[src/rtl/uart_tx_fifo.sv]
// UART transmitter fed by a small input FIFO: start bit, LSB-first data,
// optional parity, 1 or 2 stop bits, frames kept back-to-back while data is queued.
module uart_tx_fifo #(
  parameter int DATA_BITS    = 8,
  parameter int CLKS_PER_BIT = 16,
  parameter int PARITY_EN    = 0,
  parameter int PARITY_ODD   = 0,
  parameter int STOP_BITS    = 1,
  parameter int FIFO_DEPTH   = 4
) (
  input  logic                          clk,
  input  logic                          reset,
  input  logic [DATA_BITS-1:0]          tx_data,
  input  logic                          tx_valid,
  output logic                          tx_ready,
  output logic                          serial_out,
  output logic                          busy,
  output logic [$clog2(FIFO_DEPTH):0]   fifo_count
);

  localparam int PTR_W  = $clog2(FIFO_DEPTH);
  localparam int CNT_W  = PTR_W + 1;
  localparam int BAUD_W = (CLKS_PER_BIT > 1) ? $clog2(CLKS_PER_BIT) : 1;

  localparam logic [BAUD_W-1:0] BAUD_LAST = BAUD_W'(CLKS_PER_BIT - 1);
  localparam logic [3:0]        DATA_LAST = 4'(DATA_BITS - 1);
  localparam logic [3:0]        STOP_LAST = 4'(STOP_BITS - 1);
  localparam logic [CNT_W-1:0]  FULL_CNT  = CNT_W'(FIFO_DEPTH);

  typedef enum logic [2:0] {
    ST_IDLE   = 3'd0,
    ST_START  = 3'd1,
    ST_DATA   = 3'd2,
    ST_PARITY = 3'd3,
    ST_STOP   = 3'd4
  } state_e;

  function automatic logic frame_parity(input logic [DATA_BITS-1:0] data);
    return (PARITY_ODD != 0) ? ~^data : ^data;
  endfunction

  logic [DATA_BITS-1:0] mem_q [FIFO_DEPTH];
  logic [PTR_W-1:0]     wr_ptr_q, wr_ptr_d;
  logic [PTR_W-1:0]     rd_ptr_q, rd_ptr_d;
  logic [CNT_W-1:0]     count_q, count_d;

  state_e               state_q;
  logic [BAUD_W-1:0]    baud_q;
  logic [3:0]           bit_q;
  logic [DATA_BITS-1:0] shift_q;
  logic                 par_q;
  logic                 serial_q;

  logic                 push_s, pop_s, baud_end_s, fifo_empty_s;
  logic [DATA_BITS-1:0] head_s;

  assign fifo_empty_s = (count_q == '0);
  assign baud_end_s   = (baud_q == BAUD_LAST);
  assign tx_ready     = (count_q != FULL_CNT);
  assign push_s       = tx_valid & tx_ready;
  // A word leaves the FIFO when the line is idle or exactly as the last stop bit ends.
  assign pop_s        = ~fifo_empty_s &
                        ((state_q == ST_IDLE) |
                         ((state_q == ST_STOP) & baud_end_s & (bit_q == STOP_LAST)));
  assign head_s       = mem_q[rd_ptr_q];

  // FIFO pointer and occupancy next-state
  always_comb begin
    wr_ptr_d = push_s ? wr_ptr_q + PTR_W'(1) : wr_ptr_q;
    rd_ptr_d = pop_s  ? rd_ptr_q + PTR_W'(1) : rd_ptr_q;
    case ({push_s, pop_s})
      2'b10:   count_d = count_q + CNT_W'(1);
      2'b01:   count_d = count_q - CNT_W'(1);
      default: count_d = count_q;
    endcase
  end

  // FIFO storage write port
  always_ff @(posedge clk) begin
    if (push_s) begin
      mem_q[wr_ptr_q] <= tx_data;
    end
  end

  // FIFO pointer and occupancy registers
  always_ff @(posedge clk or posedge reset) begin
    if (reset) begin
      wr_ptr_q <= '0;
      rd_ptr_q <= '0;
      count_q  <= '0;
    end else begin
      wr_ptr_q <= wr_ptr_d;
      rd_ptr_q <= rd_ptr_d;
      count_q  <= count_d;
    end
  end

  // Frame sequencer with registered line output
  always_ff @(posedge clk or posedge reset) begin
    if (reset) begin
      state_q  <= ST_IDLE;
      baud_q   <= '0;
      bit_q    <= 4'd0;
      shift_q  <= '0;
      par_q    <= 1'b0;
      serial_q <= 1'b1;
    end else begin
      case (state_q)
        ST_IDLE: begin
          baud_q <= '0;
          bit_q  <= 4'd0;
          if (pop_s) begin
            shift_q  <= head_s;
            par_q    <= frame_parity(head_s);
            state_q  <= ST_START;
            serial_q <= 1'b0;
          end else begin
            serial_q <= 1'b1;
          end
        end
        ST_START: begin
          if (baud_end_s) begin
            baud_q   <= '0;
            bit_q    <= 4'd0;
            state_q  <= ST_DATA;
            serial_q <= shift_q[0];
          end else begin
            baud_q <= baud_q + BAUD_W'(1);
          end
        end
        ST_DATA: begin
          if (baud_end_s) begin
            baud_q  <= '0;
            shift_q <= shift_q >> 1;
            if (bit_q == DATA_LAST) begin
              bit_q <= 4'd0;
              if (PARITY_EN != 0) begin
                state_q  <= ST_PARITY;
                serial_q <= par_q;
              end else begin
                state_q  <= ST_STOP;
                serial_q <= 1'b1;
              end
            end else begin
              bit_q    <= bit_q + 4'd1;
              serial_q <= shift_q[1];
            end
          end else begin
            baud_q <= baud_q + BAUD_W'(1);
          end
        end
        ST_PARITY: begin
          if (baud_end_s) begin
            baud_q   <= '0;
            bit_q    <= 4'd0;
            state_q  <= ST_STOP;
            serial_q <= 1'b1;
          end else begin
            baud_q <= baud_q + BAUD_W'(1);
          end
        end
        ST_STOP: begin
          if (baud_end_s) begin
            baud_q <= '0;
            if (bit_q == STOP_LAST) begin
              bit_q <= 4'd0;
              if (pop_s) begin
                shift_q  <= head_s;
                par_q    <= frame_parity(head_s);
                state_q  <= ST_START;
                serial_q <= 1'b0;
              end else begin
                state_q  <= ST_IDLE;
                serial_q <= 1'b1;
              end
            end else begin
              bit_q <= bit_q + 4'd1;
            end
          end else begin
            baud_q <= baud_q + BAUD_W'(1);
          end
        end
        default: begin
          state_q  <= ST_IDLE;
          baud_q   <= '0;
          bit_q    <= 4'd0;
          serial_q <= 1'b1;
        end
      endcase
    end
  end

  assign serial_out = serial_q;
  assign busy       = (state_q != ST_IDLE) | ~fifo_empty_s;
  assign fifo_count = count_q;

endmodule
[config.mk]
export PLATFORM = asap7
export DESIGN_NAME = uart_tx_fifo
export DESIGN_NICKNAME = d
export VERILOG_FILES = /design/src/rtl/uart_tx_fifo.sv
export SDC_FILE = /design/constraint.sdc
export NUM_CORES = 1
export LEC_CHECK = 0
export BUFFER_PORTS_ARGS = -buffer_cell BUFx4_ASAP7_75t_R
export CORE_MARGIN = 1
export CORE_UTILIZATION = 60
export CORNER = TC
export CTS_CLUSTER_DIAMETER = 40
export DETAILED_ROUTE_END_ITERATION = 16
export GPL_TIMING_DRIVEN = 1
export PLACE_DENSITY = 0.87
export REMOVE_ABC_BUFFERS = 1
export SLEW_MARGIN = 20
export SYNTH_ARGS = -nofsm -noshare
export SYNTH_HDL_FRONTEND = slang
export SYNTH_SLANG_ARGS = --single-unit
[constraint.sdc]
# times in ps, capacitances in fF
create_clock -name clk -period 330 [get_ports clk]
set_clock_uncertainty 10 [all_clocks]
set_input_delay 66 -clock clk [delete_from_list [all_inputs] [get_ports clk]]
set_output_delay 66 -clock clk [all_outputs]
set_load 5 [all_outputs]
==> results.sh, run 1 <==
export IMPL_first_global_vias=2557
export IMPL_antenna_left=0
export IMPL_maxSlewViolCount=0
export IMPL_clk_pin_slew_ps=33
export IMPL_synth_area_per_cell_um2=0.135
export IMPL_final_common_cell="AO21x1"
export IMPL_h_tree_depth=3
export IMPL_final_hold_violation_count=0
export IMPL_p_leak_nw=40.8
export IMPL_post_dp_hpwl_um=473
export IMPL_wl_per_cell_um=1.51
export IMPL_die_width_um=10.5
export IMPL_end_kind="primary output"
export IMPL_maxCapViolCount=0
export IMPL_place_gp_congestion=0.549
export IMPL_grt_max_degree=35
export IMPL_fillers=365
export IMPL_core_area_um2=71.0
export IMPL_cts_tree="done"
export IMPL_drive_gt1_share_pct=24.9
export IMPL_ys_seq_area_share_pct=45.0
export IMPL_synth_distinct_cells=30
export IMPL_io_buffers=16
export IMPL_peakVddDrop_mv=3.43
export IMPL_dieArea_um2=111
export IMPL_clock_latency_ps=63
export IMPL_top_level_ports=17
export IMPL_finalWirelength_um=664
export IMPL_finalCritPeriodShare_pct=96.4
export IMPL_grtUsageTotal_pct=7.96
export IMPL_worst_pin_slew_ps=118
export IMPL_path_max_fanout=4
export IMPL_critPathLaunchType="flip-flop"
export IMPL_area_growth_pct=13.5
export IMPL_finalSetupTns_ps=0
export IMPL_regArea_um2=19.6
export IMPL_rows=31
export IMPL_multiInputGateArea_um2=21.0
export IMPL_required_ps=254
export IMPL_power_density_nw_per_um2=15900
export IMPL_fmax_ghz=3.14
export IMPL_maxSlewHeadroom_pct=63.3
export IMPL_vias=2827
export IMPL_yosys_warnings=1
export IMPL_num_antenna_cells=0
export IMPL_setup_viol=0
export IMPL_start_util_pct=61.3
export IMPL_worstSetupPathType="reg -> out"
export IMPL_period_needed_ps=318
export IMPL_cts_root_buf="BUFx2"
export IMPL_syn_inst=323
export IMPL_postCtsHoldBufs=0
export IMPL_clock_sinks=59
export IMPL_drc=0
export IMPL_cp_data_arrival_time_ps=242
export IMPL_overflow=0
export IMPL_drt_pass1_iterations=3
export IMPL_synth_seq_cells=59
export IMPL_grt_pass1_wl_mm=1.13
export IMPL_die_y_um=10.5
export IMPL_instances_no_fill=440
export IMPL_final_cell_mix="59 x AO21x1, 53 x NOR2x1, 32 x DFFHQNx1"
export IMPL_final_nets=384
export IMPL_drtIter0Drc=45
export IMPL_numCtsBuffers=9
export IMPL_outcome="completed"
export IMPL_viasPerCell=6.43
export IMPL_min_path_type="in -> reg"
export IMPL_rsz0062_at_grt="no"
export IMPL_placed_cells_incl_taps=420
export IMPL_syn_area_um2=43.5
export IMPL_clockBufferDepth=2
-- final timing paths --
path                               start     endpoint  slack (ps)  cells after the start
max                        fifo_count[2]         busy          12                      4
min                           tx_data[2]  mem_q[0][2]          20                      2
max reg2reg                    baud_q[2]   shift_q[3]          37                      7
min reg2reg                   shift_q[7]   shift_q[7]          49                      1
max in group asynchronous          reset   shift_q[6]         204                      3
min in group asynchronous          reset    baud_q[0]          23                      2
-- kinds of logic after synthesis --
| group | count (synthesis) | synth area share [%] |
|---|---|---|
| and+or+nand+nor | 107 | 22.0 |
| AOI/OAI and AO/OA | 96 | 21.7 |
| DFF | 59 | 45.0 |
| buffers and inverters | 48 | 6.74 |
| xor gates and xnor gates | 12 | 4.46 |
| other | 1 | 0.101 |
-- through the flow --
stage | area (µm²) | setup WS, ps | utilization [%] | power, mW | hold slack, ps
after CTS | 49.4 | 8.09 | 69.6 | 0.784 | 18.4
after detailed placement | 47.5 | 44.9 | 66.9 | 0.632 | 49.9
after global routing | 49.4 | 2.34 | 69.6 | 0.810 | 14.5
final | 49.4 | 11.8 | 69.6 | 0.783 | 19.7
after floorplan | 43.0 | 22.9 | - | 0.592 | 47.5
after global placement | 47.5 | 50.0 | 66.9 | 0.627 | 49.2
-- synth_stat cells, drive strengths merged --
cell | instances | share of area [%]
OR2 | 3 | 0.60
AND2 | 8 | 1.6
AO32 | 4 | 1.1
OA21 | 11 | 2.6
OR4 | 2 | 0.47
OAI21 | 6 | 1.6
AOI211 | 1 | 0.40
NOR2 | 53 | 11
INV | 29 | 2.9
OR5 | 1 | 0.27
AND3 | 9 | 1.8
OA211 | 11 | 3.0
DFFASRHQN | 27 | 24
XOR2 | 3 | 1.1
XNOR2 | 9 | 3.4
AO21 | 60 | 12
OAI22 | 1 | 0.34
AOI22 | 2 | 0.67
OR3 | 5 | 1.0
BUF | 19 | 3.8
NOR3 | 1 | 0.37
NAND3 | 1 | 0.37
NAND2 | 24 | 4.8
TIEHI | 1 | 0.10
DFFHQN | 32 | 21
-- flip-flops by register name, summed over array words and instances, names as in the netlist --
signal / cells
fifo_count: 3
rd_ptr_q: 2
wr_ptr_q: 2
serial_out: 1
baud_q: 4
state_q: 3
mem_q: 32
bit_q: 4
shift_q: 8
-- where the power goes --
part,internal [mW],switching (mW)
Combinational,0.145,0.126
Sequential,0.309,0.0529
Clock,0.0716,0.0784
Total,0.526,0.257
-- cell type report --
class | instances | share of cell area (%)
multi-input combinational | 215 | 42.5
inverter | 29 | 2.57
timing repair buffer | 32 | 6.14
clock buffer | 13 | 2.72
sequential | 59 | 39.6
tie | 27 | 2.39
tap | 62 | 3.66
clock inverter | 3 | 0.443
-- per-layer routing --
metal  vias up  GRT usage, %  wire (µm)
M1        1136             -          -
M2        1518          17.2        254
M3         147          16.3        338
M4          26          1.76         48
M5           0          3.67         22
M6           0             0          0
M7           -             0          0
-- critical path: stages, from the launching register on --
cell	delay [ps]
DFFASRHQNx1	68
AND3x2	40
AND3x1	31
INVx1	9
BUFx4	30
-- what timing repair did --
action                     CTS  global route
hold endpoints to repair     0             0
gates cloned                 0             0
resized for setup            0             1
setup endpoints to repair    1             1
setup buffers                4             0
Power figures use the tool's default switching activity.
==> inputs of run 2 (changes only) <==
--- a/config.mk
+++ b/config.mk
@@ -5,6 +5,7 @@
 export SDC_FILE = /design/constraint.sdc
 export NUM_CORES = 1
 export LEC_CHECK = 0
+export ABC_AREA = 1
 export BUFFER_PORTS_ARGS = -buffer_cell BUFx4_ASAP7_75t_R
 export CORE_MARGIN = 1
 export CORE_UTILIZATION = 60
==> run 2 against run 1 <==
Maximum frequency is 0.40% lower; critical path type unchanged; clock power is 15% higher; cell count is 2.7% higher; power is 69% higher; count of clock-buffer cells in the layout is 1 higher; critical path depth is 1 higher; non-clock buffer count is 2 higher; sequential share of layout area is 1.9 points lower; largest power group is now combinational logic.
==> results.sh, run 2 <==
export IMPL_final_common_cell="AO21x1"
export IMPL_final_hold_violation_count=0
export IMPL_wl_m3_um=369
export IMPL_r2r_slack_ps=14
export IMPL_numCtsBuffers=9
export IMPL_grt_max_degree=17
export IMPL_required_ps=254
export IMPL_top_regs="mem_q: 32 flops, shift_q: 8 flops"
export IMPL_synth_top_area_share_pct=22.5
export IMPL_rr_startpoint="state_q[1]"
export IMPL_synth_distinct_cells=35
export IMPL_p_leak_nw=37.8
export IMPL_finalCritPeriodShare_pct=96.8
export IMPL_wl_per_cell_um=1.56
export IMPL_area_growth_pct=14.2
export IMPL_syn_inst=326
export IMPL_synth_seq_cells=59
export IMPL_place_gp_congestion=0.526
export IMPL_synthAdderAreaFrac_pct=0
export IMPL_wl_m4_um=48
export IMPL_period_needed_ps=319
export IMPL_min_path_type="in -> async"
export IMPL_die_width_um=10.7
export IMPL_cts_tree="done"
export IMPL_maxSlewViolCount=0
export IMPL_cp_data_arrival_time_ps=243
export IMPL_drive_gt1_share_pct=26.9
export IMPL_clock_sinks=59
export IMPL_top_level_ports=17
export IMPL_regMostFlops="mem_q"
export IMPL_vias=2869
export IMPL_h_tree_depth=3
export IMPL_yosys_top_cells_count="61 x AO21x1, 48 x NAND2x1, 32 x DFFHQNx1"
export IMPL_postLayoutCellArea_um2=51.8
export IMPL_synthTopCellsByArea="DFFASRHQNx1 23%, DFFHQNx1 21%, AO21x1 12%, NAND2x1 9.2%, NOR2x1 5.8%"
export IMPL_async_flop_share_pct=45.8
export IMPL_synth_area_per_cell_um2=0.139
export IMPL_critPathLaunchType="flip-flop"
export IMPL_post_dp_hpwl_um=504
export IMPL_start_util_pct=62.8
export IMPL_clk_pin_slew_ps=34
export IMPL_clockBufferDepth=2
export IMPL_setup_viol=0
export IMPL_first_global_vias=2766
export IMPL_synth_xor_area_share_pct=2.12
export IMPL_core_area_um2=72.3
export IMPL_num_antenna_cells=0
export IMPL_syn_area_um2=45.4
export IMPL_drc=0
export IMPL_ys_seq_area_share_pct=43.1
export IMPL_endpoint="busy"
export IMPL_synth_most_common_cell="AO21x1"
export IMPL_synth_main_ff_cell="DFFHQNx1"
export IMPL_power_density_nw_per_um2=25500
export IMPL_end_kind="primary output"
export IMPL_path_max_fanout=4
export IMPL_maxSlewHeadroom_pct=65.9
export IMPL_worst_pin_slew_ps=109
export IMPL_finalWirelength_um=703
export IMPL_synthSimpleGateAreaFrac_pct=25.0
export IMPL_maxCapViolCount=0
export IMPL_final_cell_mix="61 x AO21x1, 47 x NAND2x1, 32 x DFFHQNx1"
export IMPL_io_buffers=16
export IMPL_grtUsageTotal_pct=8.14
export IMPL_peakVddDrop_mv=6.12
export IMPL_synth_compound_gate_area_share_pct=22.9
export IMPL_yosys_warnings=1
export IMPL_drtIter0Drc=35
export IMPL_setup_slack_ps=10.6
export IMPL_slowest_stage="DFFASRHQNx1"
export IMPL_outcome="completed"
export IMPL_pre_cts_ws_ps=18.1
export IMPL_max_stage_delay_ps=69
export IMPL_yosysTopAreaCell="DFFASRHQNx1"
export IMPL_timing_rr_end="shift_q[2]"
export IMPL_rsz0062_at_grt="no"
export IMPL_cts_root_buf="BUFx2"
export IMPL_dpl_instance_area_um2=49.3
export IMPL_grt_pass1_wl_mm=1.19
export IMPL_drt_pass1_iterations=2
export IMPL_largest_reg_flops=32
export IMPL_reg2regPathDepth=9
export IMPL_worstSetupPathType="reg -> out"
export IMPL_wirelength_m2_um=269
export IMPL_crit_chain="AND2x4 -> NAND2x2 -> INVx3 -> NAND2x1 -> BUFx4f"
export IMPL_antenna_left=0
export IMPL_fmax_ghz=3.13
export IMPL_viasPerCell=6.35
export IMPL_cp_startpoint="fifo_count[1]"
export IMPL_clock_latency_ps=63
export IMPL_overflow=0
export IMPL_final_nets=396
export IMPL_die_y_um=10.7
export IMPL_dieArea_um2=114
export IMPL_synth_comb_area_leader="simple AND/OR/NAND/NOR gates"
export IMPL_rows=31
run 2: cell type report:
cell class,count,area [µm²]
Multi-Input combinational cell,228,22.8
Fill cell,366,20.5
Sequential cell,59,19.6
Timing Repair Buffer,34,3.22
Tap cell,62,1.81
Clock buffer,14,1.69
Inverter,26,1.44
Tie cell,27,1.18
Clock inverter,2,0.146
run 2: kinds of logic (layout without fill, tap and decap cells):
| logic type | after synthesis | after routing |
|---|---|---|
| buffers and inverters | 38 | 76 |
| flip-flops | 59 | 59 |
| AND/OR/NAND/NOR | 116 | 116 |
| AO/OA/AOI/OAI | 106 | 106 |
| other | 1 | 27 |
| XOR/XNOR | 6 | 6 |
run 2: worst max-delay path: cells and delay by family (launching register included):
kind	cells	cell delay, ps
buf+inv	2	40
flops	1	69
simple gates	3	70
run 2: worst min-delay path by stage:
stage,from,end,slack [ps]
floorplan,shift_q[3],shift_q[3],44
detailed placement,shift_q[6],shift_q[6],47
CTS,reset,baud_q[1],17
finish,reset,baud_q[1],16
global route,reset,baud_q[2],15
global placement,shift_q[3],shift_q[3],46
run 2: per-stage QoR:
| stage | power [mW] | hold WS, ps | setup TNS [ps] | utilization (%) | std cells |
|---|---|---|---|---|---|
| after floorplan | 1.03 | 44.4 | -75.0 | - | 340 |
| after global placement | 1.12 | 46.2 | 0 | 68.2 | 429 |
| after detailed placement | 1.14 | 46.7 | 0 | 68.2 | 429 |
| after CTS | 1.32 | 16.6 | 0 | 71.5 | 451 |
| after global routing | 1.37 | 14.6 | 0 | 71.7 | 452 |
| final | 1.32 | 15.6 | 0 | 71.7 | 452 |
run 2: repair_timing:
item | 4_1_cts | 5_1_grt
endpoints found under the setup margin | 1 | 1
gates resized for setup | 1 | 1
pin swaps | 0 | 1
hold buffers | 0 | 0
setup buffers | 6 | 1
run 2: power by group:
group,internal [mW],switching [mW]
clock network,0.0932,0.0792
registers,0.373,0.0788
logic,0.327,0.370
total,0.794,0.528
run 2: per-layer routing:
layer	global-route usage [%]	share of wire, %
M2	17.8	38
M3	17.1	52
M4	2.16	6.8
M5	2.59	2.3
M6	0	0
M7	0	0
==> inputs of run 3 (changes only) <==
--- a/config.mk
+++ b/config.mk
@@ -10,6 +10,7 @@
 export CORE_MARGIN = 1
 export CORE_UTILIZATION = 60
 export CORNER = TC
+export CTS_BUF_LIST = BUFx4_ASAP7_75t_R
 export CTS_CLUSTER_DIAMETER = 40
 export DETAILED_ROUTE_END_ITERATION = 16
 export GPL_TIMING_DRIVEN = 1
==> run 3 against run 2 <==
Maximum frequency is 0.13% lower; sequential power barely moved; die area unchanged; clock power is 19% lower; final area is 0.82% lower; critical path depth did not move; routed wire length increased by 0.43%; worst setup slack worse by 0.42 ps; register-to-register slack gained 4 ps.
==> results.sh, run 3 (synthesis results as in run 2) <==
export IMPL_finalCritPeriodShare_pct=96.9
export IMPL_clock_sinks=59
export IMPL_maxCapViolCount=0
export IMPL_first_global_vias=2779
export IMPL_outcome="completed"
export IMPL_regMostFlops="mem_q"
export IMPL_worstSetupPathType="reg -> out"
export IMPL_power_density_nw_per_um2=25100
export IMPL_placed_cells_incl_taps=429
export IMPL_critPathLaunchType="flip-flop"
export IMPL_min_path_type="in -> async"
export IMPL_dpl_instance_area_um2=49.3
export IMPL_maxSlewViolCount=0
export IMPL_slowest_stage="DFFASRHQNx1"
export IMPL_io_buffers=16
export IMPL_grtUsageTotal_pct=8.21
export IMPL_top_regs="mem_q: 32 flops, shift_q: 8 flops"
export IMPL_grt_pass1_wl_mm=1.20
export IMPL_instances_no_fill=452
export IMPL_viasPerCell=6.38
export IMPL_drt_pass1_iterations=2
export IMPL_drive_gt1_share_pct=26.9
export IMPL_clk_pin_slew_ps=22
export IMPL_p_leak_nw=37.1
export IMPL_cts_tree="done"
export IMPL_setup_viol=0
export IMPL_worst_pin_slew_ps=109
export IMPL_vias=2882
export IMPL_drc=0
export IMPL_rows=31
export IMPL_wl_per_cell_um=1.56
export IMPL_grt_max_degree=17
export IMPL_max_stage_delay_ps=66
export IMPL_postLayoutCellArea_um2=51.4
export IMPL_cts_root_buf="BUFx4"
export IMPL_crit_chain="AND2x4 -> NAND2x2 -> INVx3 -> NAND2x1 -> BUFx4"
export IMPL_fmax_ghz=3.13
export IMPL_finish_utilization_pct=71.1
export IMPL_die_y_um=10.7
export IMPL_clockBufferDepth=2
export IMPL_required_ps=254
export IMPL_die_width_um=10.7
export IMPL_post_dp_hpwl_um=504
export IMPL_period_needed_ps=320
export IMPL_dieArea_um2=114
export IMPL_postCtsHoldBufs=0
export IMPL_final_hold_violation_count=0
export IMPL_core_area_um2=72.3
export IMPL_maxSlewHeadroom_pct=66.0
export IMPL_final_common_cell="AO21x1"
export IMPL_end_kind="primary output"
export IMPL_antenna_left=0
export IMPL_numCtsBuffers=9
export IMPL_final_nets=396
export IMPL_final_cell_mix="61 x AO21x1, 47 x NAND2x1, 32 x DFFHQNx1"
export IMPL_top_level_ports=17
export IMPL_num_antenna_cells=0
export IMPL_largest_reg_flops=32
export IMPL_drtIter0Drc=48
export IMPL_rsz0062_at_grt="no"
export IMPL_area_growth_pct=13.2
export IMPL_peakVddDrop_mv=5.82
export IMPL_h_tree_depth=3
export IMPL_clock_latency_ps=62
export IMPL_place_gp_congestion=0.526
export IMPL_cp_data_arrival_time_ps=244
export IMPL_finalWirelength_um=706
export IMPL_p_total_mw=1.29
export IMPL_start_util_pct=62.8
export IMPL_overflow=0
export IMPL_path_max_fanout=4
## run 3: cell count changes in the layout (fill, tap and decap cells not counted), sizes merged
cell  change
BUF       -4
INV       +4
## run 3: repair_timing
item                                    CTS  global route
pin swaps                                 0             1
setup buffers                             6             1
resized for setup                         1             0
endpoints found under the hold margin     0             0
cloned                                    0             0
endpoints found under the setup margin    1             1
## run 3: per-stage QoR
stage,setup TNS [ps],hold slack [ps],setup WS [ps]
5_1_grt,0,21.0,1.42
3_5_place_dp,0,46.7,18.1
4_1_cts,0,21.3,6.99
3_3_place_gp,0,46.2,23.8
6_report,0,21.6,10.1
2_1_floorplan,-75.0,44.4,-12.7
## run 3: path summary, 6_finish.rpt
kind                               startpoint           to  slack, ps  depth (start not counted)
worst max-delay path            fifo_count[1]         busy         10                          5
worst min-delay path                    reset    baud_q[1]         22                          2
worst max register to register     state_q[1]   shift_q[2]         18                          9
worst min register to register     shift_q[3]   shift_q[3]         46                          1
max in group asynchronous               reset   state_q[1]        206                          3
min in group clk                   tx_data[0]  mem_q[3][0]         24                          2
## run 3: area by class of cell
class	instances	area, µm²
Tie cell	27	1.18
Timing Repair Buffer	34	3.21
Multi-Input combinational cell	228	22.8
Sequential cell	59	19.6
Clock inverter	6	0.408
Fill cell	373	20.9
Inverter	26	1.44
Clock buffer	10	1.02
Tap cell	62	1.81
## run 3: power by group
part | total, mW | switching [mW] | internal [mW]
registers | 0.453 | 0.0790 | 0.374
clock network | 0.140 | 0.0794 | 0.0602
logic | 0.697 | 0.369 | 0.327
## run 3: per-layer routing
layer | vias up | track usage, % | wire [µm]
M1 | 1163 | - | -
M2 | 1553 | 17.8 | 265
M3 | 144 | 17.1 | 368
M4 | 22 | 2.60 | 57
M5 | 0 | 2.48 | 15
M6 | 0 | 0 | 0
M7 | - | 0 | 0
## run 3: critical path, delay by kind of cell (launching register included)
kind,cells,cell delay (ps)
DFF,1,66
and+or+nand+nor,3,68
buffers and inverters,2,48
